$ cat config.mk
export PLATFORM = asap7
export DESIGN_NAME = serial_regfile_seq
export DESIGN_NICKNAME = d
export VERILOG_FILES = /design/src/rtl/serial_regfile_seq_pkg.sv /design/src/rtl/serial_regfile_seq_port.sv /design/src/rtl/serial_regfile_seq.sv
export SDC_FILE = /design/constraint.sdc
export NUM_CORES = 1
export LEC_CHECK = 0
export BUFFER_PORTS_ARGS = -buffer_cell BUFx2_ASAP7_75t_R
export CORE_MARGIN = 1.5
export CORE_UTILIZATION = 25
export CORNER = TC
export DETAILED_ROUTE_END_ITERATION = 8
export PLACE_DENSITY = 0.52
export SLEW_MARGIN = 20
export SYNTH_ARGS = -nofsm -noshare
export SYNTH_HDL_FRONTEND = slang
export SYNTH_HIERARCHICAL = 1
export SYNTH_MINIMUM_KEEP_SIZE = 0
export SYNTH_SLANG_ARGS = --single-unit
$ cat constraint.sdc
# times in ps, capacitances in fF
create_clock -name clk -period 1020 [get_ports clk]
set_input_delay 0 -clock clk [delete_from_list [all_inputs] [get_ports clk]]
set_output_delay 0 -clock clk [all_outputs]
set_load 1 [all_outputs]
$ cat src/rtl/serial_regfile_seq_pkg.sv
// Shared types and parameter helpers for the bit-serial register file.
package serial_regfile_seq_pkg;

  typedef enum logic {ST_IDLE = 1'b0, ST_SCAN = 1'b1} port_state_e;

  function automatic int nbeats(input int reg_bits, input int nshift);
    return reg_bits / nshift;
  endfunction

  function automatic int cnt_w(input int reg_bits, input int nshift);
    return $clog2(reg_bits / nshift);
  endfunction

  function automatic bit params_ok(input int reg_bits, input int nshift, input int nports);
    return (nshift > 0) && (reg_bits % nshift == 0) && (reg_bits / nshift >= 2) &&
           (nports >= 1) && (nports <= 4);
  endfunction

endpackage

$ cat src/rtl/serial_regfile_seq_port.sv
// One scan-port sequencer: accepts a start, then walks NBEATS beats over the latched register.
module serial_scan_port
  import serial_regfile_seq_pkg::*;
#(
  parameter int LOG2_NR = 3,
  parameter int NBEATS  = 8,
  parameter int CW      = 3
) (
  input  logic               clk_i,
  input  logic               rst_i,
  input  logic               start_i,
  input  logic [LOG2_NR-1:0] index_i,
  input  logic               write_en_i,
  input  logic               lock_i,
  output logic               ready_o,
  output logic               busy_o,
  output logic               last_o,
  output logic [CW-1:0]      bit_index_o,
  output logic [LOG2_NR-1:0] index_o,
  output logic               write_en_o
);

  port_state_e        state_q, state_d;
  logic [CW-1:0]      cnt_q, cnt_d;
  logic [LOG2_NR-1:0] idx_q, idx_d;
  logic               we_q, we_d;
  logic               busy, last, ready, accept;

  always_ff @(posedge clk_i or posedge rst_i) begin
    if (rst_i) begin
      state_q <= ST_IDLE;
      cnt_q   <= '0;
      idx_q   <= '0;
      we_q    <= 1'b0;
    end else begin
      state_q <= state_d;
      cnt_q   <= cnt_d;
      idx_q   <= idx_d;
      we_q    <= we_d;
    end
  end

  // A start during the last beat re-enters SCAN directly, giving gapless back-to-back scans.
  always_comb begin
    state_d = state_q;
    cnt_d   = cnt_q;
    idx_d   = idx_q;
    we_d    = we_q;
    busy    = (state_q == ST_SCAN);
    last    = busy && (cnt_q == CW'(NBEATS - 1));
    ready   = (!busy || last) && !lock_i;
    accept  = start_i && ready;
    if (accept) begin
      state_d = ST_SCAN;
      cnt_d   = '0;
      idx_d   = index_i;
      we_d    = write_en_i;
    end else if (last) begin
      state_d = ST_IDLE;
      cnt_d   = '0;
    end else if (busy) begin
      cnt_d = cnt_q + CW'(1);
    end
  end

  assign ready_o     = ready;
  assign busy_o      = busy;
  assign last_o      = last;
  assign bit_index_o = cnt_q;
  assign index_o     = idx_q;
  assign write_en_o  = we_q;

endmodule

$ cat src/rtl/serial_regfile_seq.sv
// Bit-serial register file: storage, lock network between ports, per-port shift datapath, peek mux.
module serial_regfile_seq
  import serial_regfile_seq_pkg::*;
#(
  parameter int                   LOG2_NR     = 3,
  parameter int                   REG_BITS    = 16,
  parameter int                   NSHIFT      = 2,
  parameter int                   NPORTS      = 2,
  parameter logic [REG_BITS-1:0]  RESET_VALUE = '0
) (
  input  logic                                               clk,
  input  logic                                               reset,
  input  logic [NPORTS-1:0]                                  start,
  input  logic [NPORTS-1:0][LOG2_NR-1:0]                     index,
  input  logic [NPORTS-1:0]                                  write_en,
  input  logic [NPORTS-1:0][NSHIFT-1:0]                      scan_in,
  output logic [NPORTS-1:0]                                  ready,
  output logic [NPORTS-1:0]                                  busy,
  output logic [NPORTS-1:0]                                  last,
  output logic [NPORTS-1:0][cnt_w(REG_BITS, NSHIFT)-1:0]     bit_index,
  output logic [NPORTS-1:0][NSHIFT-1:0]                      scan_out,
  input  logic [LOG2_NR-1:0]                                 peek_index,
  output logic [REG_BITS-1:0]                                peek_data
);

  localparam int NR     = 2 ** LOG2_NR;
  localparam int NBEATS = nbeats(REG_BITS, NSHIFT);
  localparam int CW     = cnt_w(REG_BITS, NSHIFT);

  if (!params_ok(REG_BITS, NSHIFT, NPORTS)) begin : g_bad_params
    $error("serial_regfile_seq: illegal REG_BITS/NSHIFT/NPORTS combination");
  end

  logic [NR-1:0][REG_BITS-1:0]   regs_q, regs_d;
  logic [NPORTS-1:0]             lock, we_l;
  logic [NPORTS-1:0][LOG2_NR-1:0] idx_l;

  for (genvar p = 0; p < NPORTS; p++) begin : g_port
    serial_scan_port #(.LOG2_NR(LOG2_NR), .NBEATS(NBEATS), .CW(CW)) u_port (
      .clk_i      (clk),
      .rst_i      (reset),
      .start_i    (start[p]),
      .index_i    (index[p]),
      .write_en_i (write_en[p]),
      .lock_i     (lock[p]),
      .ready_o    (ready[p]),
      .busy_o     (busy[p]),
      .last_o     (last[p]),
      .bit_index_o(bit_index[p]),
      .index_o    (idx_l[p]),
      .write_en_o (we_l[p])
    );
  end

  // Accepts are resolved in port order so a lower port's win is visible when locking higher ports.
  always_comb begin
    logic [NPORTS-1:0] acc;
    acc  = '0;
    lock = '0;
    for (int p = 0; p < NPORTS; p++) begin
      for (int q = 0; q < NPORTS; q++) begin
        if (q != p && busy[q] && !last[q] && idx_l[q] == index[p]) lock[p] = 1'b1;
        if (q < p && acc[q] && index[q] == index[p]) lock[p] = 1'b1;
      end
      acc[p] = start[p] && (!busy[p] || last[p]) && !lock[p];
    end
  end

  // The lock guarantees at most one busy port per register, so the writes never overlap.
  always_comb begin
    regs_d   = regs_q;
    scan_out = '0;
    for (int p = 0; p < NPORTS; p++) begin
      if (busy[p]) begin
        scan_out[p]      = regs_q[idx_l[p]][NSHIFT-1:0];
        regs_d[idx_l[p]] = {(we_l[p] ? scan_in[p] : regs_q[idx_l[p]][NSHIFT-1:0]),
                            regs_q[idx_l[p]][REG_BITS-1:NSHIFT]};
      end
    end
  end

  always_ff @(posedge clk or posedge reset) begin
    if (reset) regs_q <= {NR{RESET_VALUE}};
    else       regs_q <= regs_d;
  end

  assign peek_data = regs_q[peek_index];

endmodule

$ cat asap7_excerpts/config.mk
# Excerpt of asap7/config.mk
# A value set with ?= is a default, which the design's own settings replace.
export DONT_USE_CELLS          = *x1p*_ASAP7* *xp*_ASAP7*
export DONT_USE_CELLS          += SDF* ICG*
export MIN_ROUTING_LAYER       ?= M2
export MIN_CLK_ROUTING_LAYER   ?= M4
export MAX_ROUTING_LAYER       ?= M7
$ cat asap7_excerpts/tech.lef
# Excerpt of asap7/lef/asap7_tech_1x_201209.lef
LAYER M2
  TYPE ROUTING ;
  DIRECTION HORIZONTAL ;
  WIDTH 0.018 ;
  PITCH 0.045 0.036 ;
END M2
LAYER M3
  TYPE ROUTING ;
  DIRECTION VERTICAL ;
  PITCH 0.036 ;
  WIDTH 0.018 ;
END M3
LAYER M4
  TYPE ROUTING ;
  DIRECTION HORIZONTAL ;
  PITCH 0.048 ;
  WIDTH 0.024 ;
END M4
LAYER M5
  TYPE ROUTING ;
  DIRECTION VERTICAL ;
  PITCH 0.048 ;
  WIDTH 0.024 ;
END M5
LAYER M6
  TYPE ROUTING ;
  DIRECTION HORIZONTAL ;
  PITCH 0.064 ;
  WIDTH 0.032 ;
END M6
LAYER M7
  TYPE ROUTING ;
  DIRECTION VERTICAL ;
  PITCH 0.064 ;
  WIDTH 0.032 ;
  TYPE ROUTING ;
  DIRECTION VERTICAL ;
END M7
# Excerpt of asap7/lef/asap7sc7p5t_28_R_1x_220121a.lef
SITE asap7sc7p5t
  CLASS CORE ;
  SIZE 0.054 BY 0.270 ;
END asap7sc7p5t
$ cat asap7_excerpts/setRC.tcl
# Excerpt of asap7/setRC.tcl
# kohm/um and fF/um, for estimates until the routed wires are extracted.
set_layer_rc -layer M2 -resistance 4.62311E-02 -capacitance 1.84542E-01
set_layer_rc -layer M3 -resistance 3.63251E-02 -capacitance 1.53955E-01
set_layer_rc -layer M4 -resistance 2.03083E-02 -capacitance 1.89434E-01
set_layer_rc -layer M5 -resistance 1.93005E-02 -capacitance 1.71593E-01
set_layer_rc -layer M6 -resistance 1.18619E-02 -capacitance 1.76146E-01
set_layer_rc -layer M7 -resistance 1.25311E-02 -capacitance 1.47030E-01
set_wire_rc -signal -resistance 3.23151E-02 -capacitance 1.73323E-01
set_wire_rc -clock -resistance 5.13971E-02 -capacitance 1.44549E-01
$ cat asap7_excerpts/cells.lib
/* Parts of the Liberty data used for synthesis and timing (excerpt, values as in the source).
   Cells: for some kinds of gate, the type with the most instances after synthesis of run 1. Some
   cells of the worst setup path after layout of run 1 are included. Delay tables are given for some
   arcs of that path, cut to the rows and columns near its slews and loads. Of an arc's conditions,
   only those that set its delay on the path are kept. The other tables are samples, cut to their
   first index points. All files have the units and conditions of the first. Everything else is left
   out. */
/* asap7/lib/NLDM/asap7sc7p5t_AO_RVT_TT_nldm_211120.lib.gz */
library (asap7sc7p5t_AO_RVT_TT_nldm_211120) {
  delay_model : table_lookup;
  capacitive_load_unit (1,ff);
  leakage_power_unit : "1pW";
  time_unit : "1ps";
  voltage_unit : "1V";
  nom_temperature : 25;
  nom_voltage : 0.7;
  operating_conditions (PVT_0P7V_25C) {
    process : 1;
    temperature : 25;
    voltage : 0.7;
  }
  lu_table_template (delay_template_7x7_x1) {
    variable_1 : input_net_transition;
    variable_2 : total_output_net_capacitance;
  }
  cell (AO21x1_ASAP7_75t_R) {
    area : 0.08748;
    pin (Y) {
      direction : output;
      function : "(A1 * A2) + (B)";
      timing () {
        related_pin : "B";
        timing_sense : positive_unate;
        timing_type : combinational;
        when : "(!A1 * A2)";
        cell_fall (delay_template_7x7_x1) {
          index_1 ("10, 20");
          index_2 ("5.76, 11.52");
          values ( \
            "40.0511, 58.8442", \
            "42.6057, 61.4042" \
          );
        }
      }
    }
    pin (A1) {
      direction : input;
      capacitance : 0.556025;
      rise_capacitance : 0.556025;
      fall_capacitance : 0.547479;
    }
    pin (A2) {
      direction : input;
      capacitance : 0.57002;
      rise_capacitance : 0.57002;
      fall_capacitance : 0.56961;
    }
    pin (B) {
      direction : input;
      capacitance : 0.570737;
      rise_capacitance : 0.56451;
      fall_capacitance : 0.570737;
    }
  }
  cell (AO222x2_ASAP7_75t_R) {
    area : 0.17496;
    leakage_power () {
      value : 205.099;
    }
    pin (Y) {
      direction : output;
      function : "(A1 * A2) + (B1 * B2) + (C1 * C2)";
    }
    pin (A1) {
      direction : input;
      capacitance : 0.547959;
      rise_capacitance : 0.540763;
      fall_capacitance : 0.547959;
    }
    pin (A2) {
      direction : input;
      capacitance : 0.514666;
      rise_capacitance : 0.51466;
      fall_capacitance : 0.514666;
    }
    pin (B1) {
      direction : input;
      capacitance : 0.544398;
      rise_capacitance : 0.537763;
      fall_capacitance : 0.544398;
    }
    pin (B2) {
      direction : input;
      capacitance : 0.499046;
      rise_capacitance : 0.499046;
      fall_capacitance : 0.497786;
    }
    pin (C1) {
      direction : input;
      capacitance : 0.589144;
      rise_capacitance : 0.589144;
      fall_capacitance : 0.588244;
    }
    pin (C2) {
      direction : input;
      capacitance : 0.545787;
      rise_capacitance : 0.545787;
      fall_capacitance : 0.538596;
    }
  }
}
/* asap7/lib/NLDM/asap7sc7p5t_INVBUF_RVT_TT_nldm_220122.lib.gz */
library (asap7sc7p5t_INVBUF_RVT_TT_nldm_211120) {
  lu_table_template (delay_template_7x7_x1) {
    variable_1 : input_net_transition;
    variable_2 : total_output_net_capacitance;
  }
  cell (BUFx2_ASAP7_75t_R) {
    area : 0.0729;
    pin (Y) {
      direction : output;
      function : "A";
      timing () {
        related_pin : "A";
        timing_sense : positive_unate;
        timing_type : combinational;
        cell_fall (delay_template_7x7_x1) {
          index_1 ("10, 20");
          index_2 ("1.44, 2.88, 5.76");
          values ( \
            "20.1543, 23.2247, 28.4881", \
            "23.8343, 26.8191, 32.0155" \
          );
        }
      }
    }
    pin (A) {
      direction : input;
      capacitance : 0.534279;
      rise_capacitance : 0.534279;
      fall_capacitance : 0.53423;
    }
  }
  cell (INVx1_ASAP7_75t_R) {
    area : 0.04374;
    leakage_power () {
      value : 51.1588;
    }
    pin (Y) {
      direction : output;
      function : "!A";
      timing () {
        related_pin : "A";
        timing_sense : negative_unate;
        timing_type : combinational;
        cell_rise (delay_template_7x7_x1) {
          index_1 ("20, 40");
          index_2 ("11.52, 23.04, 46.08");
          values ( \
            "55.0418, 100.506, 191.151", \
            "62.513, 107.798, 198.791" \
          );
        }
      }
    }
    pin (A) {
      direction : input;
      capacitance : 0.619928;
      rise_capacitance : 0.619928;
      fall_capacitance : 0.619647;
    }
  }
}
/* asap7/lib/NLDM/asap7sc7p5t_OA_RVT_TT_nldm_211120.lib.gz */
library (asap7sc7p5t_OA_RVT_TT_nldm_211120) {
  cell (OA211x2_ASAP7_75t_R) {
    area : 0.11664;
    leakage_power () {
      value : 158.446;
    }
    pin (Y) {
      direction : output;
      function : "(A1 * B * C) + (A2 * B * C)";
    }
    pin (A1) {
      direction : input;
      capacitance : 0.488092;
      rise_capacitance : 0.483123;
      fall_capacitance : 0.488092;
    }
    pin (A2) {
      direction : input;
      capacitance : 0.516908;
      rise_capacitance : 0.516651;
      fall_capacitance : 0.516908;
    }
    pin (B) {
      direction : input;
      capacitance : 0.393812;
      rise_capacitance : 0.393812;
      fall_capacitance : 0.387549;
    }
    pin (C) {
      direction : input;
      capacitance : 0.404454;
      rise_capacitance : 0.404454;
      fall_capacitance : 0.395856;
    }
  }
}
/* asap7/lib/NLDM/asap7sc7p5t_SEQ_RVT_TT_nldm_220123.lib */
library (asap7sc7p5t_SEQ_RVT_TT_nldm_220123) {
  lu_table_template (delay_template_7x7) {
    variable_1 : input_net_transition;
    variable_2 : total_output_net_capacitance;
  }
  power_lut_template (passive_power_template_7x1) {
    variable_1 : input_transition_time;
  }
  cell (DFFASRHQNx1_ASAP7_75t_R) {
    area : 0.37908;
    leakage_power () {
      value : 288.555;
    }
    pin (QN) {
      direction : output;
      function : "IQN";
      timing () {
        related_pin : "CLK";
        timing_sense : non_unate;
        timing_type : rising_edge;
        cell_fall (delay_template_7x7) {
          index_1 ("10, 20");
          index_2 ("0.72, 1.44, 2.88");
          values ( \
            "54.0278, 59.8579, 68.9454", \
            "57.3852, 63.2169, 72.3062" \
          );
        }
      }
    }
    pin (CLK) {
      direction : input;
      capacitance : 0.462899;
      rise_capacitance : 0.462899;
      fall_capacitance : 0.461096;
      internal_power () {
        when : "(!D * !RESETN * !SETN * !QN)";
        rise_power (passive_power_template_7x1) {
          index_1 ("5, 10, 20");
          values ( \
            "0.267014, 0.264108, 0.259228" \
          );
        }
      }
    }
    pin (D) {
      direction : input;
      capacitance : 0.561679;
      rise_capacitance : 0.561679;
      fall_capacitance : 0.558755;
    }
    pin (RESETN) {
      direction : input;
      capacitance : 0.73979;
      rise_capacitance : 0.73979;
      fall_capacitance : 0.737324;
    }
    pin (SETN) {
      direction : input;
      capacitance : 1.07945;
      rise_capacitance : 1.07724;
      fall_capacitance : 1.07945;
    }
    ff (IQN,IQNN) {
      clear : "!SETN";
      clocked_on : "CLK";
      next_state : "!D";
      preset : "!RESETN";
    }
  }
}
/* asap7/lib/NLDM/asap7sc7p5t_SIMPLE_RVT_TT_nldm_211120.lib.gz */
library (asap7sc7p5t_SIMPLE_RVT_TT_nldm_211120) {
  lu_table_template (delay_template_7x7_x1) {
    variable_1 : input_net_transition;
    variable_2 : total_output_net_capacitance;
  }
  cell (NAND2x1_ASAP7_75t_R) {
    area : 0.08748;
    leakage_power () {
      value : 91.2355;
    }
    pin (Y) {
      direction : output;
      function : "(!A) + (!B)";
    }
    pin (A) {
      direction : input;
      capacitance : 0.990183;
      rise_capacitance : 0.990183;
      fall_capacitance : 0.953971;
    }
    pin (B) {
      direction : input;
      capacitance : 0.990331;
      rise_capacitance : 0.988843;
      fall_capacitance : 0.990331;
    }
  }
  cell (NOR2x1_ASAP7_75t_R) {
    area : 0.08748;
    pin (Y) {
      direction : output;
      function : "(!A * !B)";
      timing () {
        related_pin : "B";
        timing_sense : negative_unate;
        timing_type : combinational;
        cell_fall (delay_template_7x7_x1) {
          index_1 ("80, 160");
          index_2 ("23.04, 46.08");
          values ( \
            "107.044, 181.205", \
            "135.964, 210.14" \
          );
        }
      }
    }
    pin (A) {
      direction : input;
      capacitance : 1.00136;
      rise_capacitance : 0.963743;
      fall_capacitance : 1.00136;
    }
    pin (B) {
      direction : input;
      capacitance : 1.01718;
      rise_capacitance : 1.01718;
      fall_capacitance : 1.01471;
    }
  }
}
Yosys cells after proc, flatten, opt, wreduce, memory -nomap -nowiden

Cells that the tools add are included.

Bits in registers: 144
Input port bits: 19
Output and inout bits: 32
Word-level logic and storage cells: 86

$add $sub $neg: 2
$lt $le $gt $ge: 5
Equality and inequality tests: 5
Mux-type cells: 31
Reductions and logical operators: 27

Operators with widths:

| cell                  | count |
|---|---|
| $bwmux W128           | 2 |
| $mux W128             | 2 |
| $bmux W16 S3          | 3 |
| $demux W16 S3         | 2 |
| $mux W16              | 5 |
| $mux W3               | 6 |
| $logic_and A1 B1 Y1   | 15 |
| $lt A3 B4 Y1 const B  | 3 |
| $eq A3 B3 Y1          | 3 |
| $mux W2               | 4 |
| $mux W1               | 7 |
| $add A3 B1 Y3 const B | 2 |
| $eq A3 B3 Y1 const B  | 2 |
| $ge A3 B1 Y1 const B  | 2 |
| $logic_not A1 Y1      | 6 |
| $reduce_bool A3 Y1    | 2 |
| $reduce_bool A2 Y1    | 2 |
| $logic_or A1 B1 Y1    | 2 |

Longest topological paths before layout

Gate-level depths: netlist of run 1.

Word-level depth: 14
Mapped depth: 9
Mapped depth without buffers: 8

Modules after synthesis

The synthesis of run 1 kept the hierarchy.

By module, submodules not included:

| module             | instances | cells each | area each (µm²) | seq. area each (µm²) |
|---|---|---|---|---|
| serial_regfile_seq | 1         | 1127       | 149.780         | 48.522 |
| serial_scan_port   | 2         | 40         | 5.992           | 3.033 |

Least setup slack after synthesis of run 1

Ideal clock, no wire load.

Path type: register to register
Start point: register g_port[1].u_port.idx_q[0]
End point: register g_port[1].u_port.cnt_q[1]
Setup time: 20.9 ps
Arrival time: 329.5 ps
Required time: 999.1 ps
Slack: 669.6 ps
Cell stages (with the launch flop): 10
Path buffers: 2
Period minus slack after synthesis: 350.4 ps
Path through: DFFASRHQNx1 > INVx1 > BUFx12f > BUFx12f > XNOR2x2 > AND5x1 > OR5x1 > NAND2x1 > AO211x2 > AND3x1

Cells in the longest elaborated chain, start to end: 11
Elaborated cells between the ends (all ways): 12
Classes of those cells: eq/ne (1); mux (3); reduce/logical (8)

Ends and longest elaborated chain:

| what                                                           | line                          | RTL |
|---|---|---|
| start: declaration                                             | serial_regfile_seq_port.sv:25 | `logic [LOG2_NR-1:0] idx_q, idx_d;` |
| start signal: assignment                                       | serial_regfile_seq_port.sv:38 | `idx_q <= idx_d;` |
| $eq A3 B3 Y1 (*)                                               | serial_regfile_seq.sv:62      | `if (q != p && busy[q] && !last[q] && idx_l[q] == index[p]) lock[p] = 1'b1;` |
| $logic_and A1 B1 Y1 (*)                                        | serial_regfile_seq.sv:62      |  |
| $mux W1 (*)                                                    | serial_regfile_seq.sv:62      |  |
| net lock[0]                                                    | serial_regfile_seq.sv:35      | `logic [NPORTS-1:0] lock, we_l;` |
| $logic_not A1 Y1 (*)                                           | serial_regfile_seq.sv:65      | `acc[p] = start[p] && (!busy[p] \|\| last[p]) && !lock[p];` |
| $logic_and A1 B1 Y1 (*)                                        | serial_regfile_seq.sv:65      |  |
| $logic_and A1 B1 Y1 (*)                                        | serial_regfile_seq.sv:63      | `if (q < p && acc[q] && index[q] == index[p]) lock[p] = 1'b1;` |
| $mux W1 (*)                                                    | serial_regfile_seq.sv:63      |  |
| net lock[1]                                                    | serial_regfile_seq.sv:35      |  |
| $logic_not A1 Y1 (*)                                           | serial_regfile_seq_port.sv:51 | `ready = (!busy \|\| last) && !lock_i;` |
| $logic_and A1 B1 Y1 (*)                                        | serial_regfile_seq_port.sv:51 |  |
| $logic_and A1 B1 Y1 (*)                                        | serial_regfile_seq_port.sv:52 | `accept = start_i && ready;` |
| $reduce_bool A3 Y1 (no line) / $mux W3 (equally long branches) | --                            |  |
| end signal: assignment                                         | serial_regfile_seq_port.sv:37 | `cnt_q <= cnt_d;` |
| end: declaration                                               | serial_regfile_seq_port.sv:24 | `logic [CW-1:0] cnt_q, cnt_d;` |

Mark *: on every way through the listed nets, which the timed path passes. The rest lies on a longest branch.
A chain may end at the register's enable or synchronous reset.

Cells and area after synthesis of run 1, for the excerpt's cell types

Instances and area:

| cell type        | count | area of all instances (µm²) |
|---|---|---|
| NAND2x1          | 196   | 17.146 |
| OA211x2          | 177   | 20.645 |
| DFFASRHQNx1      | 144   | 54.588 |
| INVx1            | 142   | 6.211 |
| AO222x2          | 103   | 18.021 |
| AO21x1           | 67    | 5.861 |
| BUFx2            | 59    | 4.301 |
| NOR2x1           | 40    | 3.499 |
| other types (30) | 279   | 31.493 |
| all cells        | 1207  | 161.765 |

Worst setup path after layout of run 1, arc by arc

With extracted wires. A load is pins plus wire; the timer also models wire resistance, so a delay can differ from the table's value at that load.

Path type: register to output
Clock arrival at the launching flip-flop: 80.2 ps

Arc by arc:

| cell type   | arc       | transitions  | wire delay to the input (ps) | slew at the input (ps) | fanout | load (fF) | cell delay (ps) |
|---|---|---|---|---|---|---|---|
| DFFASRHQNx1 | CLK -> QN | rise -> fall | 0.0                          | 12.5                   | 2      | 1.82      | 63.1 |
| INVx1       | A -> Y    | fall -> rise | 0.1                          | 31.0                   | 16     | 15.54     | 73.4 |
| NOR2x1      | B -> Y    | rise -> fall | 1.8                          | 147.1                  | 30     | 25.05     | 133.9 |
| OA211x2     | B -> Y    | fall -> fall | 8.3                          | 200.7                  | 1      | 0.75      | 88.4 |
| AO21x1      | B -> Y    | fall -> fall | 0.1                          | 19.2                   | 9      | 9.04      | 51.9 |
| OA21x2      | A1 -> Y   | fall -> fall | 2.2                          | 69.9                   | 1      | 1.61      | 37.7 |
| BUFx2       | A -> Y    | fall -> fall | 0.4                          | 13.7                   | 1      | 1.20      | 21.0 |

Arrival time: 562.6 ps
Required time: 1020.0 ps
Slack: 457.4 ps

==> run_results.csv, run 1 <==
group,metric,value,unit
final_layout,layout-drive-gt1-share,38.4,%
setup_path,worstPathMaxFanout,30,
drt,average_wire_per_standard_cell,3.30,um
placement,finalWeightedCongestion,0.564,
final_layout,antennaDiodeCount,0,
setup_path,slowest_cell_on_the_critical_path,"NOR2x1_ASAP7_75t_R",
die,vert_die_dim,28.4,um
clock_network,cts-htree-levels,4,
placement,portBuffers,50,
setup_path,r2r_end,"regs_q[2]",
sta,finalSetupViolations,0,
drt,postRouteWirelength,5330,um
pwr,finalPower,0.00142,W
pwr,power-per-cell-area,7880,nW/um^2
pwr,leakagePower,125,nW
pwr,total_net_switching_power,0.000649,W
clock_network,clkSinkCount,144,
global_route,grt_usage,7.73,%
clock_network,post_cts_resize_count,0,
setup_path,worst_setup_path_end_kind,"output port",
setup_path,timing.reg2reg.worst_path_depth,6,
placement,placed_cells,1538,
setup_path,setup.reg_to_reg.worst_slack,498,ps
global_route,vias_in_the_first_global_route,11598,
job,number_of_maximum_capacitance_constraint_violations,0,
synth,synth.lib_cells_used.distinct,38,
clock_network,worst_setup_hold_path_clk_slew,14,ps
pwr,ir_drop,1750,uV
setup_path,critical_path.max_stage_delay,134,ps
sta,fmaxAchievable,1.78,GHz
synth,postSynthRegisterBits,144,
final_layout,final_design_area_no_fill,181,sq um
clock_network,tritoncts,"done",
sta,worst_pin_slew,243,ps
setup_path,critical_register_to_register_path_startpoint,"g_port[1].u_port/index_o[0]",
sta,fin_worst_skew,6.96,ps
final_layout,fin_util,28.4,%
pwr,netSwitchingFraction,45.6,%
placement,post_detailed_placement_cell_area,169,sq um
clock_network,cts-root-to-sink-buffers,2,
final_layout,fillerInstances,2859,
min_path,worst_min_delay_path_category,"primary input to asynchronous set/reset pin",
sta,drv_slew,0,
drt,drt_first_iter_violations,410,
pwr,seq_power_share,24.1,%
global_route,maximum_number_of_pins_on_one_net_before_global_route_repair,67,
synth,mean_area_per_synthesized_cell,0.134,sq um
global_route,global_route.overflow_total,0,
die,pin_count,51,
synth,ys_seq_area_share,33.7,%
setup_path,cp_data_arrival_time,563,ps
final_layout,area_of_the_multi_input_gates,90.8,sq um
synth,synth.top_cell.area_share,33.7,%
sta,slew-limit-headroom,23.9,%
setup_path,criticalPathCategory,"flip-flop to output port",
final_layout,fin_nets,1390,
sta,rsz_0062_raised_after_global_routing,"no",
sta,final_cycle_share,55.2,%
die,dieWidth,28.4,um
placement,dpl.hpwl,3330,um
pwr,pwr-share-clk,15.2,%
global_route,wire_length_of_the_first_global_routing_pass,7510,um
setup_path,crit_chain,"INVx1 -> NOR2x1 -> OA211x2 -> AO21x1 -> OA21x2 -> BUFx2",
drt,vias,14154,
final_layout,seqCellArea,54.6,sq um
die,starting_density_of_the_core,25.4,%
synth,syn-cell-area,162,sq um
sta,time_the_worst_path_needs_with_i_o_delays_and_setup,563,ps
status,outcome,"completed",
drt,detailedRoute.firstPassIterationCount,6,
sta,final_hold_viol_count,0,
die,coreArea,637,sq um
die,dieArea,809,sq um
clock_network,clock-root-buffer,"BUFx8_ASAP7_75t_R",
setup_path,worst_ep_required_time,1020,ps
die,placement_rows,93,
final_layout,syn_to_final_growth,11.8,%
final_layout,number_of_non_filler_instances_in_the_completed_layout,1617,
clock_network,cts_setup_buffers,0,
drt,via_per_inst,8.75,
pwr,comb_power_share,60.7,%
drt,remaining_antenna_violation_count_after_routing,0,
setup_path,critical_path.startpoint_type,"flip-flop",
sta,setup_total_negative_slack,0,ps
clock_network,numCtsBuffers,17,
clock_network,holdBufCountCts,45,
clock_network,clk-insertion-delay-late,83,ps
synth,yosysWarningCount,34,
pwr,internal_power_summed_over_all_cells,0.000775,W
synth,synth_top_cells_by_area,"DFFASRHQNx1_ASAP7_75t_R 34%, OA211x2_ASAP7_75t_R 13%, AO222x2_ASAP7_75t_R 11%",
drt,drc_viols,0,
synth,netlist.top_cell.by_area,"DFFASRHQNx1_ASAP7_75t_R",
synth,number_of_instances_in_the_synthesized_netlist,1207,
==> cell type report <==
| cell class | instances | area share [%] |
|---|---|---|
| tie | 144 | 3.48 |
| multi-input combinational | 811 | 50.2 |
| clock inverter | 12 | 0.887 |
| clock buffer | 20 | 3.26 |
| sequential | 144 | 30.2 |
| timing repair buffer | 103 | 4.45 |
| tap | 233 | 3.76 |
| inverter | 150 | 3.76 |
==> per-layer routing <==
layer  track usage (%)  up-vias  wire length (um)
M1                   -     4686                 -
M2                19.2     8176              2110
M3                14.8     1177              2480
M4                2.20      115               619
M5                1.56        0               121
M6                   0        0                 0
M7                   0        -                 0
==> synthesized netlist by cell type, drive strengths merged <==
master,n
AO22,2
AND3,8
AO222,103
AND5,9
AND2,36
TIEHI,3
BUF,99
AOI211,8
DFFASRHQN,144
NAND2,196
AO221,2
OR2,6
OA211,177
OR3,27
OR4,48
AO32,2
OAI21,1
AO21,67
AO31,4
NOR2,41
AND4,15
XOR2,8
AOI21,6
AO211,2
INV,150
AOI22,8
OR5,2
XNOR2,5
OA21,28
==> worst max-delay path by stage <==
stage	slack [ps]	endpoint	cells after the start	startpoint
after global placement	518	regs_q[2]	6	g_port[1].u_port/index_o[0]
after CTS	459	scan_out[1]	6	g_port[0].u_port/index_o[1]
after global routing	441	scan_out[1]	6	g_port[0].u_port/index_o[1]
after detailed placement	510	regs_q[6]	6	g_port[1].u_port/index_o[0]
final	457	scan_out[1]	6	g_port[0].u_port/index_o[1]
after floorplan	670	g_port[1].u_port/bit_index_o[1]	9	g_port[1].u_port/index_o[0]
==> power groups by stage <==
stage          combinational, W  clock [W]  sequential [W]
2_1_floorplan          0.000733          0        0.000332
3_3_place_gp           0.000830          0        0.000346
3_5_place_dp           0.000835          0        0.000346
4_1_cts                0.000846   0.000218        0.000343
5_1_grt                0.000893   0.000224        0.000348
6_report               0.000864   0.000217        0.000343
==> cell usage in the layout (no fill, tap or decap), types with 7 or more instances in the layout <==
master / count
AND5x1_ASAP7_75t_R: 9
AND3x1_ASAP7_75t_R: 8
AND2x2_ASAP7_75t_R: 31
AO21x1_ASAP7_75t_R: 67
AOI211x1_ASAP7_75t_R: 8
NOR2x1_ASAP7_75t_R: 40
TIEHIx1_ASAP7_75t_R: 144
NAND2x1_ASAP7_75t_R: 196
OR4x1_ASAP7_75t_R: 35
OR4x2_ASAP7_75t_R: 13
OR3x1_ASAP7_75t_R: 27
INVx1_ASAP7_75t_R: 139
OA211x2_ASAP7_75t_R: 177
XOR2x2_ASAP7_75t_R: 8
BUFx16f_ASAP7_75t_R: 17
DFFASRHQNx1_ASAP7_75t_R: 144
OA21x2_ASAP7_75t_R: 28
INVx5_ASAP7_75t_R: 7
AOI22x1_ASAP7_75t_R: 8
BUFx2_ASAP7_75t_R: 94
AO222x2_ASAP7_75t_R: 103
AND4x1_ASAP7_75t_R: 15
BUFx3_ASAP7_75t_R: 7
==> through the flow <==
step / setup WS [ps] / hold WS (ps)
after global routing: 441 / 4.94
after CTS: 459 / 3.37
after floorplan: 670 / -4.42
final: 457 / 6.58
after detailed placement: 510 / 23.5
after global placement: 518 / 23.9
==> critical path: cells and delay by family, from the launching register on <==
family	cells	cell delay, ps
AOI/OAI and AO/OA	3	178
buffers and inverters	2	94
DFF	1	63
and+or+nand+nor	1	134
==> sequential cells by signal, summed over array words and instances (netlist names) <==
register / cells
g_port.u_port/bit_index_o: 6
g_port.u_port/busy_o: 2
g_port.u_port/write_en_o: 2
regs_q: 128
g_port.u_port/index_o: 6
==> kinds of logic (layout without fill, tap and decap cells) <==
logic type	count (synthesis)	in the layout	share of synthesized area [%]
AO/OA/AOI/OAI	410	410	32.8
XOR/XNOR	13	13	1.29
buffers and inverters	249	285	10.0
flip-flops	144	144	33.7
other	3	144	0.0811
AND/OR/NAND/NOR	388	388	22.1
Note: power is estimated with default switching activity, not from simulation.
==> run 2, diff against run 1 <==
PLACE_DENSITY = 0.54   (was 0.52)
clock period = 510 ps   (was 1020 ps; I/O delays follow)
==> run 2 against run 1 <==
First-iteration DRC count fell by 15%; flip-flop and latch count did not move; global-route usage rose by 0.22 points; hold slack improved by 2.0 ps; critical path depth did not move; largest cell class unchanged; largest power group unchanged.
==> run_results.csv, run 2 (synthesis gave the netlist of run 1 again) <==
group,metric,value,unit
status,outcome,"completed",
final_layout,final_design_area_no_fill,181,sq um
drt,average_wire_per_standard_cell,3.39,um
die,coreArea,637,sq um
drt,via_per_inst,8.74,
pwr,power-per-cell-area,15700,nW/um^2
clock_network,post_cts_resize_count,0,
die,dieWidth,28.4,um
setup_path,worstPathMaxFanout,19,
sta,setup_total_negative_slack,0,ps
setup_path,setup.reg_to_reg.worst_slack,101,ps
die,starting_density_of_the_core,25.4,%
sta,final_hold_viol_count,0,
global_route,gr-usage-m4,2.25,%
pwr,ir_drop,5310,uV
clock_network,cts-htree-levels,4,
final_layout,antennaDiodeCount,0,
sta,slew-limit-headroom,32.4,%
sta,worst_hold_slack,8.61,ps
min_path,worst_min_delay_path_category,"primary input to asynchronous set/reset pin",
pwr,leakagePower,126,nW
sta,time_the_worst_path_needs_with_i_o_delays_and_setup,433,ps
pwr,seq_power_share,24.0,%
final_layout,fin_nets,1400,
pwr,internal_power_summed_over_all_cells,0.00155,W
drt,remaining_antenna_violation_count_after_routing,0,
die,placement_rows,93,
sta,final_cycle_share,84.9,%
drt,postRouteWirelength,5500,um
pwr,netSwitchingFraction,45.5,%
clock_network,worst_setup_hold_path_clk_slew,13,ps
global_route,wire_length_of_the_first_global_routing_pass,7720,um
sta,rsz_0062_raised_after_global_routing,"no",
setup_path,worst_ep_required_time,510,ps
final_layout,largest-register,"regs_q",
pwr,total_net_switching_power,0.00129,W
setup_path,timing.reg2reg.worst_path_depth,7,
global_route,grtUsagem3,15.6,%
drt,detailedRoute.firstPassIterationCount,6,
setup_path,critical_path.max_stage_delay,65,ps
placement,finalWeightedCongestion,0.565,
job,number_of_maximum_capacitance_constraint_violations,0,
global_route,grt_use_m2,19.5,%
global_route,vias_in_the_first_global_route,11907,
final_layout,most-common-layout-cells,"196 x NAND2x1_ASAP7_75t_R, 177 x OA211x2_ASAP7_75t_R, 144 x DFFASRHQNx1_ASAP7_75t_R, 144 x TIEHIx1_ASAP7_75t_R, 139 x INVx1_ASAP7_75t_R",
clock_network,tritoncts,"done",
setup_path,r2r_end,"regs_q[42]",
sta,fmaxAchievable,2.31,GHz
sta,worst_pin_slew,216,ps
final_layout,layout-drive-gt1-share,38.7,%
drt,drt_first_iter_violations,347,
final_layout,layout.cells.most_common,"NAND2x1_ASAP7_75t_R",
drt,vias,14195,
sta,fin_worst_skew,7.67,ps
clock_network,clk-insertion-delay-late,82,ps
clock_network,numCtsBuffers,17,
clock_network,clkSinkCount,144,
setup_path,worst_setup_path_end_kind,"output port",
pwr,comb_power_share,61.4,%
placement,dpl.hpwl,3320,um
die,pin_count,51,
sta,drv_slew,0,
final_layout,area_of_the_multi_input_gates,90.8,sq um
setup_path,critical_path.startpoint_type,"flip-flop",
die,vert_die_dim,28.4,um
final_layout,fillerInstances,2853,
pwr,pwr-share-clk,14.6,%
clock_network,holdBufCountCts,45,
setup_path,critical_register_to_register_path_startpoint,"g_port[0].u_port/index_o[0]",
clock_network,clock-root-buffer,"BUFx8_ASAP7_75t_R",
drt,amount_of_wire_on_m3_after_detailed_routing,2620,um
global_route,global_route.overflow_total,0,
setup_path,cp_num_buf_inv,2,
drt,drc_viols,0,
global_route,grt_usage,7.96,%
global_route,maximum_number_of_pins_on_one_net_before_global_route_repair,82,
sta,finalSetupViolations,0,
setup_path,cp_data_arrival_time,433,ps
setup_path,slowest_cell_on_the_critical_path,"DFFASRHQNx1_ASAP7_75t_R",
placement,post_detailed_placement_cell_area,171,sq um
final_layout,seqCellArea,54.6,sq um
die,dieArea,809,sq um
placement,portBuffers,50,
clock_network,cts-root-to-sink-buffers,2,
drt,drt-m2-wl,2100,um
final_layout,largest_reg_flops,128,
drt,m4RoutedLength,666,um
global_route,grt.busiest_layer,"M2",
setup_path,cp_top_family,"compound AO/OA/AOI/OAI gates",
setup_path,criticalPathCategory,"flip-flop to output port",
setup_path,crit_chain,"INVx1 -> NOR2x2 -> OA211x2 -> AO21x1 -> OA21x2 -> BUFx2",
clock_network,cts_setup_buffers,0,
final_layout,syn_to_final_growth,11.8,%
## run 2: cell types whose count changed in the layout (fill, tap and decap cells not counted)
cell | previous run | this run
BUFx10_ASAP7_75t_R | 2 | 1
BUFx12f_ASAP7_75t_R | 1 | 0
BUFx16f_ASAP7_75t_R | 17 | 16
BUFx3_ASAP7_75t_R | 7 | 12
BUFx6f_ASAP7_75t_R | 0 | 7
BUFx8_ASAP7_75t_R | 2 | 4
CKINVDCx5p33_ASAP7_75t_R | 2 | 0
INVx3_ASAP7_75t_R | 6 | 8
INVx4_ASAP7_75t_R | 2 | 3
INVx5_ASAP7_75t_R | 7 | 2
## run 2: how the worst max path moves through the flow
stage	end	startpoint	cells past startpoint	slack [ps]
6_report	scan_out[2]	g_port[1].u_port/index_o[1]	6	77
5_1_grt	scan_out[1]	g_port[0].u_port/index_o[1]	7	63
4_1_cts	scan_out[1]	g_port[0].u_port/index_o[0]	7	67
3_5_place_dp	regs_q[19]	g_port[0].u_port/index_o[2]	5	115
3_3_place_gp	regs_q[42]	g_port[0].u_port/index_o[0]	7	121
2_1_floorplan	g_port[1].u_port/bit_index_o[1]	g_port[1].u_port/index_o[0]	9	160
## run 2: layer usage
| metal | vias to the layer above | part of all wire, % |
|---|---|---|
| M1 | 4703 | - |
| M6 | 0 | 0 |
| M4 | 99 | 12 |
| M3 | 1216 | 48 |
| M2 | 8177 | 38 |
| M7 | - | 0 |
| M5 | 0 | 2.1 |
## run 2: tightest hold or removal path, cell delays in order
cell and delay [ps]:
BUFx2_ASAP7_75t_R 15, BUFx2_ASAP7_75t_R 17, BUFx2_ASAP7_75t_R 17, BUFx2_ASAP7_75t_R 17, BUFx2_ASAP7_75t_R 22, INVx1_ASAP7_75t_R 33
## run 2: cell type report
type | count | share of cell area [%]
Clock inverter | 8 | 0.379
Sequential cell | 144 | 30.2
Timing Repair Buffer | 113 | 4.93
Multi-Input combinational cell | 811 | 50.2
Inverter | 150 | 3.76
Tie cell | 144 | 3.48
Tap cell | 233 | 3.76
Clock buffer | 21 | 3.34
## run 2: power groups by stage
stage | Clock, W | Combinational [W] | Sequential (W)
after floorplan | 0 | 0.00147 | 0.000664
after global placement | 0 | 0.00169 | 0.000685
after detailed placement | 0 | 0.00169 | 0.000687
after CTS | 0.000416 | 0.00172 | 0.000681
after global routing | 0.000427 | 0.00180 | 0.000692
final | 0.000415 | 0.00175 | 0.000682
## run 2: stage by stage
| step | total power, W | setup slack, ps | util [%] | std cells |
|---|---|---|---|---|
| 2_1_floorplan | 0.00213 | 160 | - | 1348 |
| 3_3_place_gp | 0.00238 | 121 | 26.8 | 1550 |
| 3_5_place_dp | 0.00238 | 115 | 26.8 | 1550 |
| 4_1_cts | 0.00281 | 67.3 | 28.4 | 1624 |
| 5_1_grt | 0.00292 | 63.4 | 28.4 | 1624 |
| 6_report | 0.00284 | 77.1 | 28.4 | 1624 |
==> run 3, diff against run 2 <==
clock period = 380 ps   (was 510 ps; I/O delays follow)
==> run 3 against run 2 <==
Cell count increased by 2.3%; global-route usage up 0.084 points; flip-flop and latch count did not move; setup slack got worse by 66 ps; critical path depth up 1.
==> run_results.csv, run 3 (synthesis gave the netlist of run 1 again) <==
group,metric,value,unit
die,placement_rows,93,
sta,setup_total_negative_slack,0,ps
sta,rsz_0062_raised_after_global_routing,"no",
setup_path,slowest_cell_on_the_critical_path,"DFFASRHQNx1_ASAP7_75t_R",
sta,finalSetupViolations,0,
setup_path,worstPathMaxFanout,30,
global_route,maximum_number_of_pins_on_one_net_before_global_route_repair,87,
clock_network,clkSinkCount,144,
drt,average_wire_per_standard_cell,3.32,um
status,outcome,"completed",
final_layout,antennaDiodeCount,0,
placement,placed_cells,1576,
sta,fmaxAchievable,2.71,GHz
die,dieArea,809,sq um
drt,vias,14164,
die,pin_count,51,
pwr,power-per-cell-area,21000,nW/um^2
placement,dpl.hpwl,3490,um
drt,amount_of_wire_on_m3_after_detailed_routing,2560,um
sta,drv_slew,0,
final_layout,syn_to_final_growth,14.7,%
drt,drc_viols,0,
clock_network,clk-insertion-delay-late,83,ps
clock_network,cts-root-to-sink-buffers,2,
final_layout,layout.cells.most_common,"NAND2x1_ASAP7_75t_R",
final_layout,area_of_the_multi_input_gates,90.9,sq um
global_route,wire_length_of_the_first_global_routing_pass,7790,um
die,starting_density_of_the_core,25.4,%
die,vert_die_dim,28.4,um
setup_path,crit_chain,"INVx2 -> NOR2x1 -> BUFx6f -> OA211x2 -> AO21x2 -> OA21x2 -> BUFx2",
drt,drt_first_iter_violations,436,
drt,detailedRoute.firstPassIterationCount,5,
setup_path,criticalPathCategory,"flip-flop to output port",
setup_path,cp_data_arrival_time,369,ps
global_route,global_route.overflow_total,0,
final_layout,number_of_non_filler_instances_in_the_completed_layout,1661,
setup_path,worst_setup_path_end_kind,"output port",
clock_network,cts-htree-levels,4,
clock_network,clock-root-buffer,"BUFx8_ASAP7_75t_R",
setup_path,critical_path.startpoint_type,"flip-flop",
sta,slew-limit-headroom,28.4,%
setup_path,critical_path.max_stage_delay,67,ps
final_layout,fin_nets,1434,
sta,fin_worst_skew,8.71,ps
pwr,ir_drop,5570,uV
drt,drt-m2-wl,1960,um
die,coreArea,637,sq um
sta,worst_pin_slew,229,ps
clock_network,tritoncts,"done",
drt,postRouteWirelength,5510,um
setup_path,worst_ep_required_time,380,ps
drt,via_per_inst,8.53,
final_layout,largest-register,"regs_q",
drt,remaining_antenna_violation_count_after_routing,0,
min_path,worst_min_delay_path_category,"primary input to flip-flop",
clock_network,worst_setup_hold_path_clk_slew,13,ps
pwr,leakagePower,133,nW
die,dieWidth,28.4,um
sta,time_the_worst_path_needs_with_i_o_delays_and_setup,369,ps
global_route,grt_usage,8.04,%
final_layout,largest_reg_flops,128,
sta,final_cycle_share,97.2,%
final_layout,seqCellArea,54.6,sq um
clock_network,numCtsBuffers,17,
global_route,vias_in_the_first_global_route,12253,
job,number_of_maximum_capacitance_constraint_violations,0,
sta,final_hold_viol_count,0,
final_layout,most-common-layout-cells,"196 x NAND2x1_ASAP7_75t_R, 177 x OA211x2_ASAP7_75t_R, 144 x DFFASRHQNx1_ASAP7_75t_R, 144 x TIEHIx1_ASAP7_75t_R, 136 x INVx1_ASAP7_75t_R",
placement,finalWeightedCongestion,0.579,
drt,m4RoutedLength,814,um
final_layout,layout-drive-gt1-share,40.8,%
placement,portBuffers,50,
sta,worst_hold_slack,6.69,ps
final_layout,fillerInstances,2861,
-- run 3: path summary, 6_finish.rpt --
kind,startpoint,to,slack (ps),cells past startpoint
max,g_port[0].u_port/index_o[2],scan_out[1],11,7
min,write_en[1],g_port[1].u_port/write_en_o,7,7
max reg2reg,g_port[1].u_port/busy_o,regs_q[52],15,7
min reg2reg,g_port[1].u_port/write_en_o,g_port[1].u_port/write_en_o,75,2
max in group asynchronous,reset,regs_q[63],219,7
min in group asynchronous,reset,g_port[0].u_port/bit_index_o[2],7,6
-- run 3: area by class of cell --
cell class | instances | area share [%]
timing repair buffer | 147 | 6.76
tap | 233 | 3.66
multi-input combinational | 811 | 49.0
inverter | 150 | 3.69
tie | 144 | 3.40
clock buffer | 20 | 3.19
sequential | 144 | 29.4
clock inverter | 12 | 0.865
-- run 3: what timing repair did --
| item | CTS | global route |
|---|---|---|
| hold buffers | 45 | 0 |
| resized for setup | 8 | 2 |
| setup buffers | 1 | 7 |
| endpoints found under the hold margin | 78 | 0 |
| setup endpoints to repair | 3 | 4 |
-- run 3: metrics by stage --
stage	instance area, sq um	worst slack (ps)	total power [W]	util (%)
final	186	10.8	0.00390	29.1
after global routing	186	0.589	0.00401	29.1
after CTS	185	1.23	0.00385	29.0
after detailed placement	174	26.1	0.00324	27.3
after global placement	174	31.0	0.00323	27.3
after floorplan	168	29.6	0.00286	-
-- run 3: report_power, final --
part,internal (W),leakage (nW),switching [W]
Combinational,0.00108,98.1,0.00132
Clock,0.000348,10.8,0.000232
Sequential,0.000715,24.0,0.000202
Total,0.00214,133,0.00176
-- run 3: worst max-delay path, delay by kind of cell (launching register included) --
family / cells / cell delay (ps)
and+or+nand+nor: 1 / 20
AOI/OAI and AO/OA: 3 / 116
DFF: 1 / 67
buffers and inverters: 3 / 78
-- run 3: per-layer routing --
metal	up-vias	part of all wire (%)	track usage, %
M2	7980	36	18.9
M1	4774	-	-
M4	122	15	3.31
M3	1282	46	15.3
M7	-	0.054	0.00694
M5	4	3.1	1.87
M6	2	0.036	0
